--- src/rtl/busport.sv ---
// busport: busio register file and registered memory-bus cycle engine with ready timeout
module busport #(
   parameter int AW  = 20,
   parameter int DW  = 64,
   parameter int TMO = 127
) (
   input  logic          clk,
   input  logic          reset,
   input  logic          cpu_we,
   input  logic [1:0]    cpu_sel,
   input  logic [DW-1:0] cpu_d,
   output logic [DW-1:0] cpu_q,
   input  logic [1:0]    arx,
   input  logic          ecx,
   input  logic          wrx,
   input  logic          astb,
   input  logic          rd,
   input  logic          wr,
   output logic [AW-1:0] mem_addr,
   output logic          mem_astb,
   output logic          mem_rd,
   output logic          mem_wr,
   output logic [DW-1:0] mem_wdata,
   input  logic [DW-1:0] mem_rdata,
   input  logic          mem_ready,
   output logic          stall,
   output logic          timeout,
   input  logic          tmo_clr
);
   typedef enum logic [1:0] {IDLE, RWAIT, WWAIT} state_t;
   localparam logic [6:0] TMOV = 7'(TMO);
   state_t               state_q, state_d;
   logic [3:0][DW-1:0]   rg_q, rg_d;
   logic [1:0]           tgt_q, tgt_d;
   logic [6:0]           cnt_q, cnt_d;
   logic [AW-1:0]        addr_q, addr_d;
   logic [DW-1:0]        wdata_q, wdata_d;
   logic                 astb_q, astb_d, rd_q, rd_d, wr_q, wr_d, tmo_q, tmo_d;
   // Decode arbiter commands in IDLE, track ready/timeout in the wait states
   always_comb begin
      state_d = state_q;
      rg_d    = rg_q;
      tgt_d   = tgt_q;
      cnt_d   = cnt_q;
      addr_d  = addr_q;
      wdata_d = wdata_q;
      astb_d  = 1'b0;
      rd_d    = rd_q;
      wr_d    = wr_q;
      tmo_d   = tmo_q & ~tmo_clr;
      if (cpu_we) rg_d[cpu_sel] = cpu_d;
      if (state_q == IDLE) begin
         if (ecx) begin
            if (astb && !wrx) begin
               addr_d = rg_q[arx][AW-1:0];
               astb_d = 1'b1;
            end
            if (rd && wrx) begin
               tgt_d   = arx;
               rd_d    = 1'b1;
               cnt_d   = '0;
               state_d = RWAIT;
            end else if (wr && !wrx) begin
               wdata_d = rg_q[arx];
               wr_d    = 1'b1;
               cnt_d   = '0;
               state_d = WWAIT;
            end
         end
      end else if (mem_ready) begin
         if (state_q == RWAIT) rg_d[tgt_q] = mem_rdata;
         rd_d    = 1'b0;
         wr_d    = 1'b0;
         state_d = IDLE;
      end else if (cnt_q == TMOV) begin
         rd_d    = 1'b0;
         wr_d    = 1'b0;
         tmo_d   = 1'b1;
         state_d = IDLE;
      end else begin
         cnt_d = cnt_q + 7'd1;
      end
   end
   // State and output registers; reset aborts any cycle in flight
   always_ff @(posedge clk) begin
      if (reset) begin
         state_q <= IDLE;
         rg_q    <= '0;
         tgt_q   <= '0;
         cnt_q   <= '0;
         addr_q  <= '0;
         wdata_q <= '0;
         astb_q  <= 1'b0;
         rd_q    <= 1'b0;
         wr_q    <= 1'b0;
         tmo_q   <= 1'b0;
      end else begin
         state_q <= state_d;
         rg_q    <= rg_d;
         tgt_q   <= tgt_d;
         cnt_q   <= cnt_d;
         addr_q  <= addr_d;
         wdata_q <= wdata_d;
         astb_q  <= astb_d;
         rd_q    <= rd_d;
         wr_q    <= wr_d;
         tmo_q   <= tmo_d;
      end
   end
   assign cpu_q     = rg_q[3];
   assign mem_addr  = addr_q;
   assign mem_wdata = wdata_q;
   assign mem_astb  = astb_q;
   assign mem_rd    = rd_q;
   assign mem_wr    = wr_q;
   assign timeout   = tmo_q;
   assign stall     = state_q != IDLE;
endmodule
--- config.mk ---
export PLATFORM = ihp-sg13g2
export DESIGN_NAME = busport
export DESIGN_NICKNAME = d
export VERILOG_FILES = /design/src/rtl/busport.sv
export SDC_FILE = /design/constraint.sdc
export NUM_CORES = 1
export LEC_CHECK = 0
export ABC_AREA = 1
export BUFFER_PORTS_ARGS = -buffer_cell sg13g2_buf_2
export CAP_MARGIN = 20
export CORE_UTILIZATION = 50
export DETAILED_ROUTE_END_ITERATION = 8
export GPL_ROUTABILITY_DRIVEN = 0
export PLACE_DENSITY = 0.86
export SLEW_MARGIN = 20
export SYNTH_ARGS = -nofsm -noshare
export SYNTH_HDL_FRONTEND = slang
export SYNTH_SLANG_ARGS = --single-unit
--- constraint.sdc ---
create_clock -name clk -period 1.1 [get_ports clk]
set_clock_uncertainty 0.05 [all_clocks]
set_input_delay 0.22 -clock clk [delete_from_list [all_inputs] [get_ports clk]]
set_output_delay 0.22 -clock clk [all_outputs]
set_load 0.05 [all_outputs]
**After elaboration in Yosys (flattened, before gate mapping)**

Index checks and enable logic that the tools add are counted.

- Output and inout bits: 153
- Bits of input ports: 142
- Logic and storage cells: 87
- Register bits after elaboration: 355

- Magnitude comparators: 5
- Reductions and logical operators: 17
- Equality and inequality tests: 9
- Multiplexer cells: 37
- Add/subtract/negate cells: 1
- Bitwise operators: 5

Operator list:

| cell | number |
|---|---|
| 2-to-1 mux 256 bit | 4 |
| bitwise mux 256 bit | 2 |
| demux 64 bit (select 2 bit) | 2 |
| 2-to-1 mux 64 bit | 3 |
| binary-select mux 64 bit (select 2 bit) | 1 |
| 2-to-1 mux 7 bit | 6 |
| 2-to-1 mux 1 bit | 13 |
| 2-to-1 mux 2 bit | 6 |
| AND reduction 3 bit | 4 |
| AND reduction 4 bit | 3 |
| < comparator 2 x 3 -> 1 bit, second input constant | 3 |
| adder 7 x 1 -> 7 bit, second input constant | 1 |
| == test 7 bit, second input constant | 1 |
| != test 2 x 1 -> 1 bit, second input constant | 3 |
| != test 2 bit, second input constant | 3 |
| logical AND 1 bit | 5 |
| >= comparator 2 x 1 -> 1 bit, second input constant | 2 |
| NOT 1 bit | 4 |
| != test 3 x 1 -> 1 bit, second input constant | 1 |
| nonzero test 3 bit | 1 |
| OR reduction 3 bit | 1 |
| == test 2 x 1 -> 1 bit, second input constant | 1 |
| logical NOT 2 bit | 1 |
| nonzero test 2 bit | 1 |
| 2 further kinds | 2 |

**Logic depth before layout (Yosys ltp)**

Gate-level depths: netlist (run 1).

- Depth in word-level cells: 10
- Depth in mapped cells: 11
- Mapped depth without buffers: 9

**Worst setup path after synthesis (run 1)**

OpenSTA, ideal clock, no wires.

- Path type: register to register
- From: register state_q[0]
- To: register wdata_q[10] (netlist: mem_wdata[10])
- Library setup time: 124 ps
- Arrival: 946 ps
- Cell stages (with the launch flop): 10
- Setup slack: -20 ps
- Clock period less this slack: 1120 ps
- Path buffers: 4
- Required time: 926 ps
- Cells stage by stage: dfrbpq_1 > nor2_1 > buf_8 > nand2_2 > nor3_1 > buf_2 > buf_16 > buf_16 > o21ai_1 > a21oi_1

- Cells in the longest elaborated chain, start to end: 2

RTL lines:

| what | line | text |
|---|---|---|
| from (decl) | 32 | `state_t state_q, state_d;` |
| from (signal assigned) | 98 | `state_q <= state_d;` |
| logical NOT 2 bit | 52 | `if (state_q == IDLE) begin` |
| AND reduction 4 bit (no line) | n/a |  |
| to (signal assigned) | 103 | `wdata_q <= wdata_d;` |
| to (decl) | 37 | `logic [DW-1:0] wdata_q, wdata_d;` |

Every way passes these cells.
A chain may end at the register's enable or synchronous reset.

**Final worst setup path (run 1)**

- From: register state_q[0]
- To: register rg_q[50] (netlist bit)

- Cells in the longest elaborated chain, start to end: 4
- Elaborated cells between the ends (all ways): 5
- Classes of those cells: 1 x eq/ne; 3 x mux; 1 x reduce/logical

RTL lines:

| what | line | text |
|---|---|---|
| == test 2 x 1 -> 1 bit | 71 | `if (state_q == RWAIT) rg_d[tgt_q] = mem_rdata;` |
| 2-to-1 mux 256 bit | 71 |  |
| 2-to-1 mux 256 bit | 70 | `end else if (mem_ready) begin` |
| 2-to-1 mux 256 bit (*) | 52 |  |
| to (signal assigned) | 99 | `rg_q <= rg_d;` |
| to (decl) | 33 | `logic [3:0][DW-1:0] rg_q, rg_d;` |

Every way passes the cells marked *; elsewhere a longest branch is shown, timed or not.

==> flow_metrics.env, run 1 <==
export IMPL_outcome="finished with violations"
export IMPL_violations="setup timing"
export IMPL_cap_violations=0
export IMPL_crit_type="flip-flop to flip-flop"
export IMPL_htreeDepth=3
export IMPL_initial_core_util_pct=51.1
export IMPL_start_kind="flip-flop"
export IMPL_hold_worst_slack_ns=0.0431
export IMPL_drv_slew=0
export IMPL_ys_types=31
export IMPL_nNetsFinal=3267
export IMPL_cts_sinks=355
export IMPL_drv_fanout=0
export IMPL_grt_max_degree=9
export IMPL_antenna_found_initial=0
export IMPL_fill_cells=2213
export IMPL_worst_slack_ns=-0.208
export IMPL_p_seq_share_pct=54.8
export IMPL_cp_data_arrival_time_ns=1.43
export IMPL_layout_common_cells="buf_2 (379), tiehi (355), dfrbpq_1 (352)"
export IMPL_syn_area_per_cell_sq_um=16.2
export IMPL_std_cell_rows=68
export IMPL_tightest_slew_ns=0.300
export IMPL_critical_path_endpoint_type="flip-flop"
export IMPL_min_path_type="input pin to flip-flop"
export IMPL_vias=22218
export IMPL_power_density_mw_per_mm2=655
export IMPL_drt_metal2_wl_um=56600
export IMPL_wl_metal4_um=15400
export IMPL_combPwrFrac_pct=12.4
export IMPL_fin_crit_sh_pct=119
export IMPL_vias_per_cell=7.11
export IMPL_hold_viol=0
export IMPL_clockBufferDepth=3
export IMPL_fmax_mhz=764
export IMPL_tapCellCount=0
export IMPL_ant_nets=0
export IMPL_overflow=0
export IMPL_hpwl_um=73900
export IMPL_postSynthCellCount=2113
export IMPL_p_switching_mw=6.85
export IMPL_drive_gt1_share_pct=29.2
export IMPL_clockPowerShare_pct=32.8
export IMPL_path_clk_slew_ns=0.03
export IMPL_first_iter_violations=2450
export IMPL_critPathMaxFanout=8
export IMPL_drc=0
export IMPL_die_w_um=297
export IMPL_drt_pass1_iter_count=5
export IMPL_cts_tree="done"
export IMPL_finalSetupTns_ns=-34.07
export IMPL_synthToLayoutAreaGrowth_pct=50.8
export IMPL_p_int_mw=27.0
export IMPL_grt_pass1_wl_um=156000
export IMPL_ios=295
export IMPL_switching_share_pct=20.2
export IMPL_rsz0062_at_grt="true"
export IMPL_peakVddDrop_uv=13900
export IMPL_relSlewSlack_pct=88.0
export IMPL_antenna_cells=0
export IMPL_total_power_mw=33.9
export IMPL_die_area_sq_mm=0.0881
export IMPL_required_ns=1.22
export IMPL_cts_root_buf="buf_8"
export IMPL_synth_ff_latch_count=355
export IMPL_syn_area_sq_mm=0.0343
export IMPL_core_area_sq_mm=0.0671
export IMPL_setup_viol=345
export IMPL_io_buffers=294
export IMPL_wl_per_cell_um=37.3
export IMPL_yosysSeqAreaShare_pct=50.7
export IMPL_grt_pass1_vias=20110
export IMPL_numCtsBuffers=54
export IMPL_power_leakage_nw=1600
export IMPL_track_usage_pct=15.1
export IMPL_clock_latency_ns=0.34
export IMPL_finalCriticalPeriod_ns=1.31
export IMPL_dp_slack_ns=-0.397
export IMPL_place_inst=2935
export IMPL_wl_um=117000
export IMPL_fp_dieH_um=297
export IMPL_yosys_warnings=1
export IMPL_layout_commonest_cell="buf_2"
export IMPL_wl_metal3_um=44300
export IMPL_final_cell_count_no_fill=3127
## per-layer routing
layer / track usage [%] / share of wire [%] / vias to the layer above
Metal1: - / - / 9500
Metal2: 38.5 / 49 / 10609
Metal3: 21.3 / 38 / 2064
Metal4: 2.47 / 13 / 45
Metal5: 0 / 0.31 / -
## state kept, by name, summed over array words and instances (netlist names), 2 cells and up
register / flops
cnt_q: 7
cpu_q: 64
mem_addr: 20
mem_wdata: 64
rg_q: 192
state_q: 2
tgt_q: 2
## per-stage QoR
step,cell area [sq um],utilization (%)
floorplan,36800,-
global placement,43100,64.3
detailed placement,43200,64.3
CTS,48700,72.6
global route,51700,77.0
finish,51700,77.0
## layout make-up
type | count | area (sq um) | share of cell area, %
timing repair buffer | 884 | 14300 | 27.6
multi-input combinational | 1302 | 14000 | 27.2
inverter | 173 | 971 | 1.88
tie | 355 | 2580 | 4.98
clock buffer | 58 | 2430 | 4.71
sequential | 355 | 17400 | 33.7
## cells in the mapped netlist
cell type	number	share of area, %
nand4_1	2	0.064
nand2b_1	46	1.2
buf_1	144	3.0
inv_1	167	2.7
and3_1	1	0.037
nand2_2	6	0.19
buf_8	11	0.76
tiehi	1	0.021
inv_2	4	0.085
mux2_1	44	2.3
a21oi_1	431	11
a21oi_2	3	0.13
inv_4	2	0.064
buf_4	10	0.42
a221oi_1	256	11
nor2_2	4	0.13
nand3b_1	1	0.037
a21o_1	1	0.037
o21ai_1	128	3.4
buf_2	111	2.9
nor2b_2	1	0.037
nor3_1	5	0.13
dfrbpq_1	355	51
nand3_1	12	0.32
nor2_1	12	0.25
and2_1	4	0.11
buf_16	6	0.79
nor3_2	2	0.095
a22oi_1	44	1.4
nand2_1	298	6.3
nor2b_1	1	0.026
## final timing paths
path	startpoint	to	slack [ns]	depth (start not counted)
setup / recovery	state_q[0]	rg_q[50]	-0.21	8
hold / removal	cpu_d[32]	rg_q[160]	0.04	3
setup reg to reg	state_q[0]	rg_q[50]	-0.21	8
hold reg to reg	mem_rd	mem_rd	0.26	2
## worst max-delay path, stage by stage (launching register included)
cell      delay [ns]
dfrbpq_2        0.21
inv_2           0.04
nor3_2          0.12
and2_2          0.19
buf_8           0.10
buf_16          0.09
buf_16          0.08
a21oi_2         0.04
a221oi_1        0.22
## power by group through the flow
stage | Combinational [mW] | Clock (mW) | Sequential (mW)
2_1_floorplan | 1.61 | 0 | 18.8
3_3_place_gp | 3.17 | 0 | 18.6
3_5_place_dp | 3.28 | 0 | 18.6
4_1_cts | 3.66 | 10.9 | 18.5
5_1_grt | 4.41 | 11.5 | 18.6
6_report | 4.19 | 11.1 | 18.6
## timing repair
| item | 4_1_cts | 5_1_grt |
|---|---|---|
| resized for setup | 262 | 251 |
| hold endpoints to repair | 0 | 1 |
| setup endpoints to repair | 342 | 356 |
| setup buffers | 66 | 89 |
| pin swaps | 69 | 137 |
| hold buffers | 0 | 1 |
## cells by family after synthesis
| group | count (synthesis) | synth area share (%) |
|---|---|---|
| compound gates | 863 | 27.2 |
| buf+inv | 455 | 10.8 |
| flops | 355 | 50.7 |
| mux | 44 | 2.33 |
| other cells | 1 | 0.0212 |
| simple gates | 395 | 8.95 |
Note: power is estimated with default switching activity, not from simulation.
==> inputs of run 2 (changes only) <==
SETUP_SLACK_MARGIN = 0.2   (was not set)
==> flow_metrics.env, run 2 (synthesis results as in run 1) <==
export IMPL_outcome="finished with violations"
export IMPL_violations="setup timing"
export IMPL_rsz0062_at_grt="true"
export IMPL_p_seq_share_pct=54.6
export IMPL_power_leakage_nw=1570
export IMPL_peakVddDrop_uv=11500
export IMPL_tightest_slew_ns=0.267
export IMPL_htreeDepth=3
export IMPL_setup_viol=348
export IMPL_grt_max_degree=9
export IMPL_reg2reg_from="state_q[1]"
export IMPL_track_usage_pct=14.7
export IMPL_antenna_found_initial=0
export IMPL_hpwl_um=72600
export IMPL_grt_pass1_wl_um=153000
export IMPL_crit_cells=14
export IMPL_synthToLayoutAreaGrowth_pct=54.1
export IMPL_required_ns=1.27
export IMPL_reg2reg_setup_slack_ns=-0.21
export IMPL_fmax_mhz=763
export IMPL_clock_latency_ns=0.34
export IMPL_relSlewSlack_pct=89.3
export IMPL_critPathCapture="state_q[1]"
export IMPL_fin_crit_sh_pct=119
export IMPL_critPathMaxFanout=3
export IMPL_initial_core_util_pct=51.1
export IMPL_ios=295
export IMPL_io_buffers=294
export IMPL_crit_path_cell_trace="inv_2, buf_1, buf_1, buf_1, buf_1, buf_1, buf_1, buf_1, buf_1, buf_1, buf_1, buf_1, buf_2, a21oi_2"
export IMPL_ant_nets=0
export IMPL_min_path_type="input pin to flip-flop"
export IMPL_cpMostUsedCell="buf_1"
export IMPL_tapCellCount=0
export IMPL_slowest_stage="dfrbpq_2"
export IMPL_critical_path_endpoint_type="flip-flop"
export IMPL_cts_root_buf="buf_8"
export IMPL_switching_share_pct=20.4
export IMPL_largest_reg_flops=192
export IMPL_drv_slew=0
export IMPL_cp_data_arrival_time_ns=1.48
export IMPL_nNetsFinal=3288
export IMPL_vias=22876
export IMPL_combPwrFrac_pct=12.6
export IMPL_wl_per_cell_um=38.7
export IMPL_overflow=0
export IMPL_cts_hold_buf=0
export IMPL_cts_sinks=355
export IMPL_p_int_mw=27.0
export IMPL_antenna_cells=0
export IMPL_power_density_mw_per_mm2=643
export IMPL_layout_commonest_cell="buf_2"
export IMPL_total_power_mw=34.0
export IMPL_r2r_cells=14
export IMPL_first_iter_violations=2980
export IMPL_drc=0
export IMPL_dp_slack_ns=-0.526
export IMPL_std_cell_rows=68
export IMPL_wl_um=122000
export IMPL_die_w_um=297
export IMPL_cts_tree="done"
export IMPL_clockBufferDepth=3
export IMPL_core_area_sq_mm=0.0671
export IMPL_crit_start="state_q[1]"
export IMPL_final_cell_count_no_fill=3148
export IMPL_stdcell_area_sq_mm=0.0528
export IMPL_critPathBufInv=13
export IMPL_start_kind="flip-flop"
export IMPL_hold_viol=0
export IMPL_grt_pass1_vias=20127
export IMPL_crit_type="flip-flop to flip-flop"
export IMPL_layout_common_cells="buf_2 (376), tiehi (355), dfrbpq_1 (350)"
export IMPL_place_inst=2920
export IMPL_drive_gt1_share_pct=31.4
export IMPL_regMostFlops="rg_q"
export IMPL_worst_slack_ns=-0.210
export IMPL_critPathMaxStageDelay_ns=0.21
export IMPL_die_area_sq_mm=0.0881
export IMPL_drt_pass1_iter_count=5
export IMPL_path_delay_family="buffers and inverters"
export IMPL_vias_per_cell=7.27
export IMPL_numCtsBuffers=54
export IMPL_crit_reg2reg_capture="state_q[1]"
export IMPL_clockPowerShare_pct=32.8
export IMPL_drv_fanout=0
export IMPL_postPlaceCellArea_sq_mm=0.0429
export IMPL_finalCriticalPeriod_ns=1.31
export IMPL_fp_dieH_um=297
export IMPL_cap_violations=0
export IMPL_path_clk_slew_ns=0.03
export IMPL_p_switching_mw=6.94
==> run 2: cell types whose count changed in the layout (fill, tap and decap cells not counted), sizes merged <==
cell,before,now
buf,941,963
dlygate4sd3,1,0
==> run 2: routing by layer <==
layer   track usage [%]  wire length [um]  vias up
Metal4             2.44             19800       69
Metal5                0               328        -
Metal3             19.8             43800     2438
Metal2             38.9             58000    10801
Metal1                -                 -     9568
==> run 2: tightest hold or removal path: stages <==
cell      delay (ns)
buf_2           0.05
nand2b_1        0.06
a21oi_1         0.05
==> run 2: cell type report <==
cell class / count / area [sq um]
Timing Repair Buffer: 905 / 15100
Tie cell: 355 / 2580
Multi-Input combinational cell: 1302 / 14300
Fill cell: 2128 / 14300
Sequential cell: 355 / 17400
Inverter: 173 / 974
Clock buffer: 58 / 2430
==> run 2: repair_timing <==
action                                  CTS  global route
pin swaps                                65           171
endpoints found under the setup margin  507           507
setup buffers                            69           102
resized for setup                       242           343
==> run 2: worst min-delay path by stage <==
stage	from	to	depth (start not counted)
CTS	cpu_d[21]	cpu_q[21]	3
global placement	mem_rd	mem_rd	2
detailed placement	cnt_q[3]	cnt_q[3]	2
finish	tmo_clr	timeout	3
floorplan	cnt_q[1]	cnt_q[1]	2
global route	tmo_clr	timeout	3
==> run 2: per-stage QoR <==
stage               setup TNS (ns)  util (%)  hold WS [ns]
global route                -54.25      78.7       0.00706
floorplan                        0         -         0.229
finish                      -30.61      78.7        0.0347
global placement            -39.76      63.9         0.237
CTS                         -15.76      72.1       0.00670
detailed placement          -54.50      63.9         0.244
==> run 2: power groups by stage <==
stage | sequential, mW | clock, mW | combinational (mW)
final | 18.6 | 11.1 | 4.27
after global routing | 18.6 | 11.5 | 4.49
after CTS | 18.5 | 10.9 | 3.51
after detailed placement | 18.6 | 0 | 3.24
after global placement | 18.6 | 0 | 3.13
after floorplan | 18.9 | 0 | 1.67
==> inputs of run 3 (changes only) <==
PLACE_DENSITY = 0.84   (was 0.86)
==> flow_metrics.env, run 3 (synthesis results as in run 1) <==
export IMPL_outcome="finished with violations"
export IMPL_violations="setup timing"
export IMPL_drive_gt1_share_pct=31.3
export IMPL_utilization_pct=79.5
export IMPL_critPathMaxStageDelay_ns=0.24
export IMPL_fin_crit_sh_pct=134
export IMPL_slowest_stage="a221oi_1"
export IMPL_ant_nets=0
export IMPL_fp_dieH_um=297
export IMPL_rsz0062_at_grt="true"
export IMPL_numCtsBuffers=54
export IMPL_core_area_sq_mm=0.0671
export IMPL_antenna_cells=0
export IMPL_layout_common_cells="buf_2 (378), tiehi (355), dfrbpq_1 (349)"
export IMPL_wl_metal4_um=19700
export IMPL_hpwl_um=73200
export IMPL_vias=23007
export IMPL_io_buffers=294
export IMPL_htreeDepth=3
export IMPL_clockBufferDepth=3
export IMPL_initial_core_util_pct=51.1
export IMPL_power_leakage_nw=1560
export IMPL_crit_path_cell_trace="inv_2, and3_1, and2_2, buf_8, buf_16, buf_2, buf_8, buf_8, a21oi_1, a221oi_1"
export IMPL_hold_worst_slack_ns=0.0491
export IMPL_final_cell_count_no_fill=3166
export IMPL_cpMostUsedCell="buf_8"
export IMPL_grt_pass1_wl_um=152000
export IMPL_stdcell_area_sq_mm=0.0534
export IMPL_crit_type="flip-flop to flip-flop"
export IMPL_cp_data_arrival_time_ns=1.58
export IMPL_cts_root_buf="buf_8"
export IMPL_grt_pass1_vias=19882
export IMPL_cts_hold_buf=0
export IMPL_min_path_type="input pin to flip-flop"
export IMPL_die_w_um=297
export IMPL_wl_metal3_um=45500
export IMPL_tapCellCount=0
export IMPL_required_ns=1.20
export IMPL_track_usage_pct=14.6
export IMPL_regMostFlops="rg_q"
export IMPL_first_iter_violations=3226
export IMPL_std_cell_rows=68
export IMPL_synthToLayoutAreaGrowth_pct=55.7
export IMPL_fill_cells=2070
export IMPL_largest_reg_flops=192
export IMPL_grt_max_degree=9
export IMPL_clock_latency_ns=0.34
export IMPL_vias_per_cell=7.27
export IMPL_drv_fanout=0
export IMPL_critical_path_endpoint_type="flip-flop"
export IMPL_antenna_found_initial=0
export IMPL_cts_tree="done"
export IMPL_peakVddDrop_uv=12800
export IMPL_layout_commonest_cell="buf_2"
export IMPL_drt_metal2_wl_um=58200
export IMPL_overflow=0
export IMPL_finalCriticalPeriod_ns=1.48
export IMPL_drc=0
export IMPL_drt_pass1_iter_count=6
export IMPL_ios=295
export IMPL_setup_viol=355
export IMPL_cts_sinks=355
export IMPL_start_kind="flip-flop"
export IMPL_worst_slack_ns=-0.376
export IMPL_wl_um=124000
export IMPL_postPlaceCellArea_sq_mm=0.0431
export IMPL_nNetsFinal=3306
export IMPL_fmax_mhz=677
export IMPL_wl_per_cell_um=39.1
export IMPL_hold_viol=0
export IMPL_drv_slew=0
export IMPL_place_inst=2944
export IMPL_die_area_sq_mm=0.0881
export IMPL_tightest_slew_ns=0.284
export IMPL_cap_violations=0
export IMPL_path_clk_slew_ns=0.03
export IMPL_power_density_mw_per_mm2=637
export IMPL_dr_max_layer_used="Metal5"
export IMPL_critPathMaxFanout=8
export IMPL_relSlewSlack_pct=88.7
[run 3: layer usage]
layer / up-vias / track usage (%)
Metal5: - / 0
Metal4: 70 / 2.29
Metal3: 2323 / 20.4
Metal2: 11007 / 37.8
Metal1: 9607 / -
[run 3: area by class of cell]
type	instances	area [sq um]	share of cell area (%)
Inverter	173	985	1.85
Clock buffer	58	2430	4.56
Tie cell	355	2580	4.83
Multi-Input combinational cell	1302	14200	26.6
Sequential cell	355	17400	32.6
Timing Repair Buffer	923	15800	29.5
[run 3: what timing repair did]
action / 4_1_cts / 5_1_grt
resized for setup: 176 / 431
setup endpoints to repair: 507 / 507
setup buffers: 49 / 115
pin swaps: 54 / 195
[run 3: path summary, 6_finish.rpt]
| check | end | startpoint | cells after the start | slack, ns |
|---|---|---|---|---|
| max | rg_q[114] | state_q[1] | 10 | -0.38 |
| max reg2reg | rg_q[114] | state_q[1] | 10 | -0.38 |
| min | timeout | tmo_clr | 3 | 0.05 |
| min reg2reg | mem_rd | mem_rd | 2 | 0.25 |
[run 3: critical path: cells and delay by family, from the launching register on]
| family | cells | cell delay, ns |
|---|---|---|
| buf+inv | 6 | 0.45 |
| compound gates | 2 | 0.29 |
| flops | 1 | 0.20 |
| simple gates | 2 | 0.30 |
[run 3: power by group]
part,switching [mW],internal (mW)
combinational,2.51,1.74
clock,4.14,7.04
sequential,0.311,18.3
[run 3: through the flow]
step                worst slack [ns]  TNS (ns)  total power, mW
floorplan                     0.0207         0             20.5
global placement              -0.249    -55.16             21.8
detailed placement            -0.689    -78.62             21.9
CTS                           -0.157    -19.28             32.9
global route                  -0.422    -79.06             34.6
finish                        -0.376    -54.89             34.0
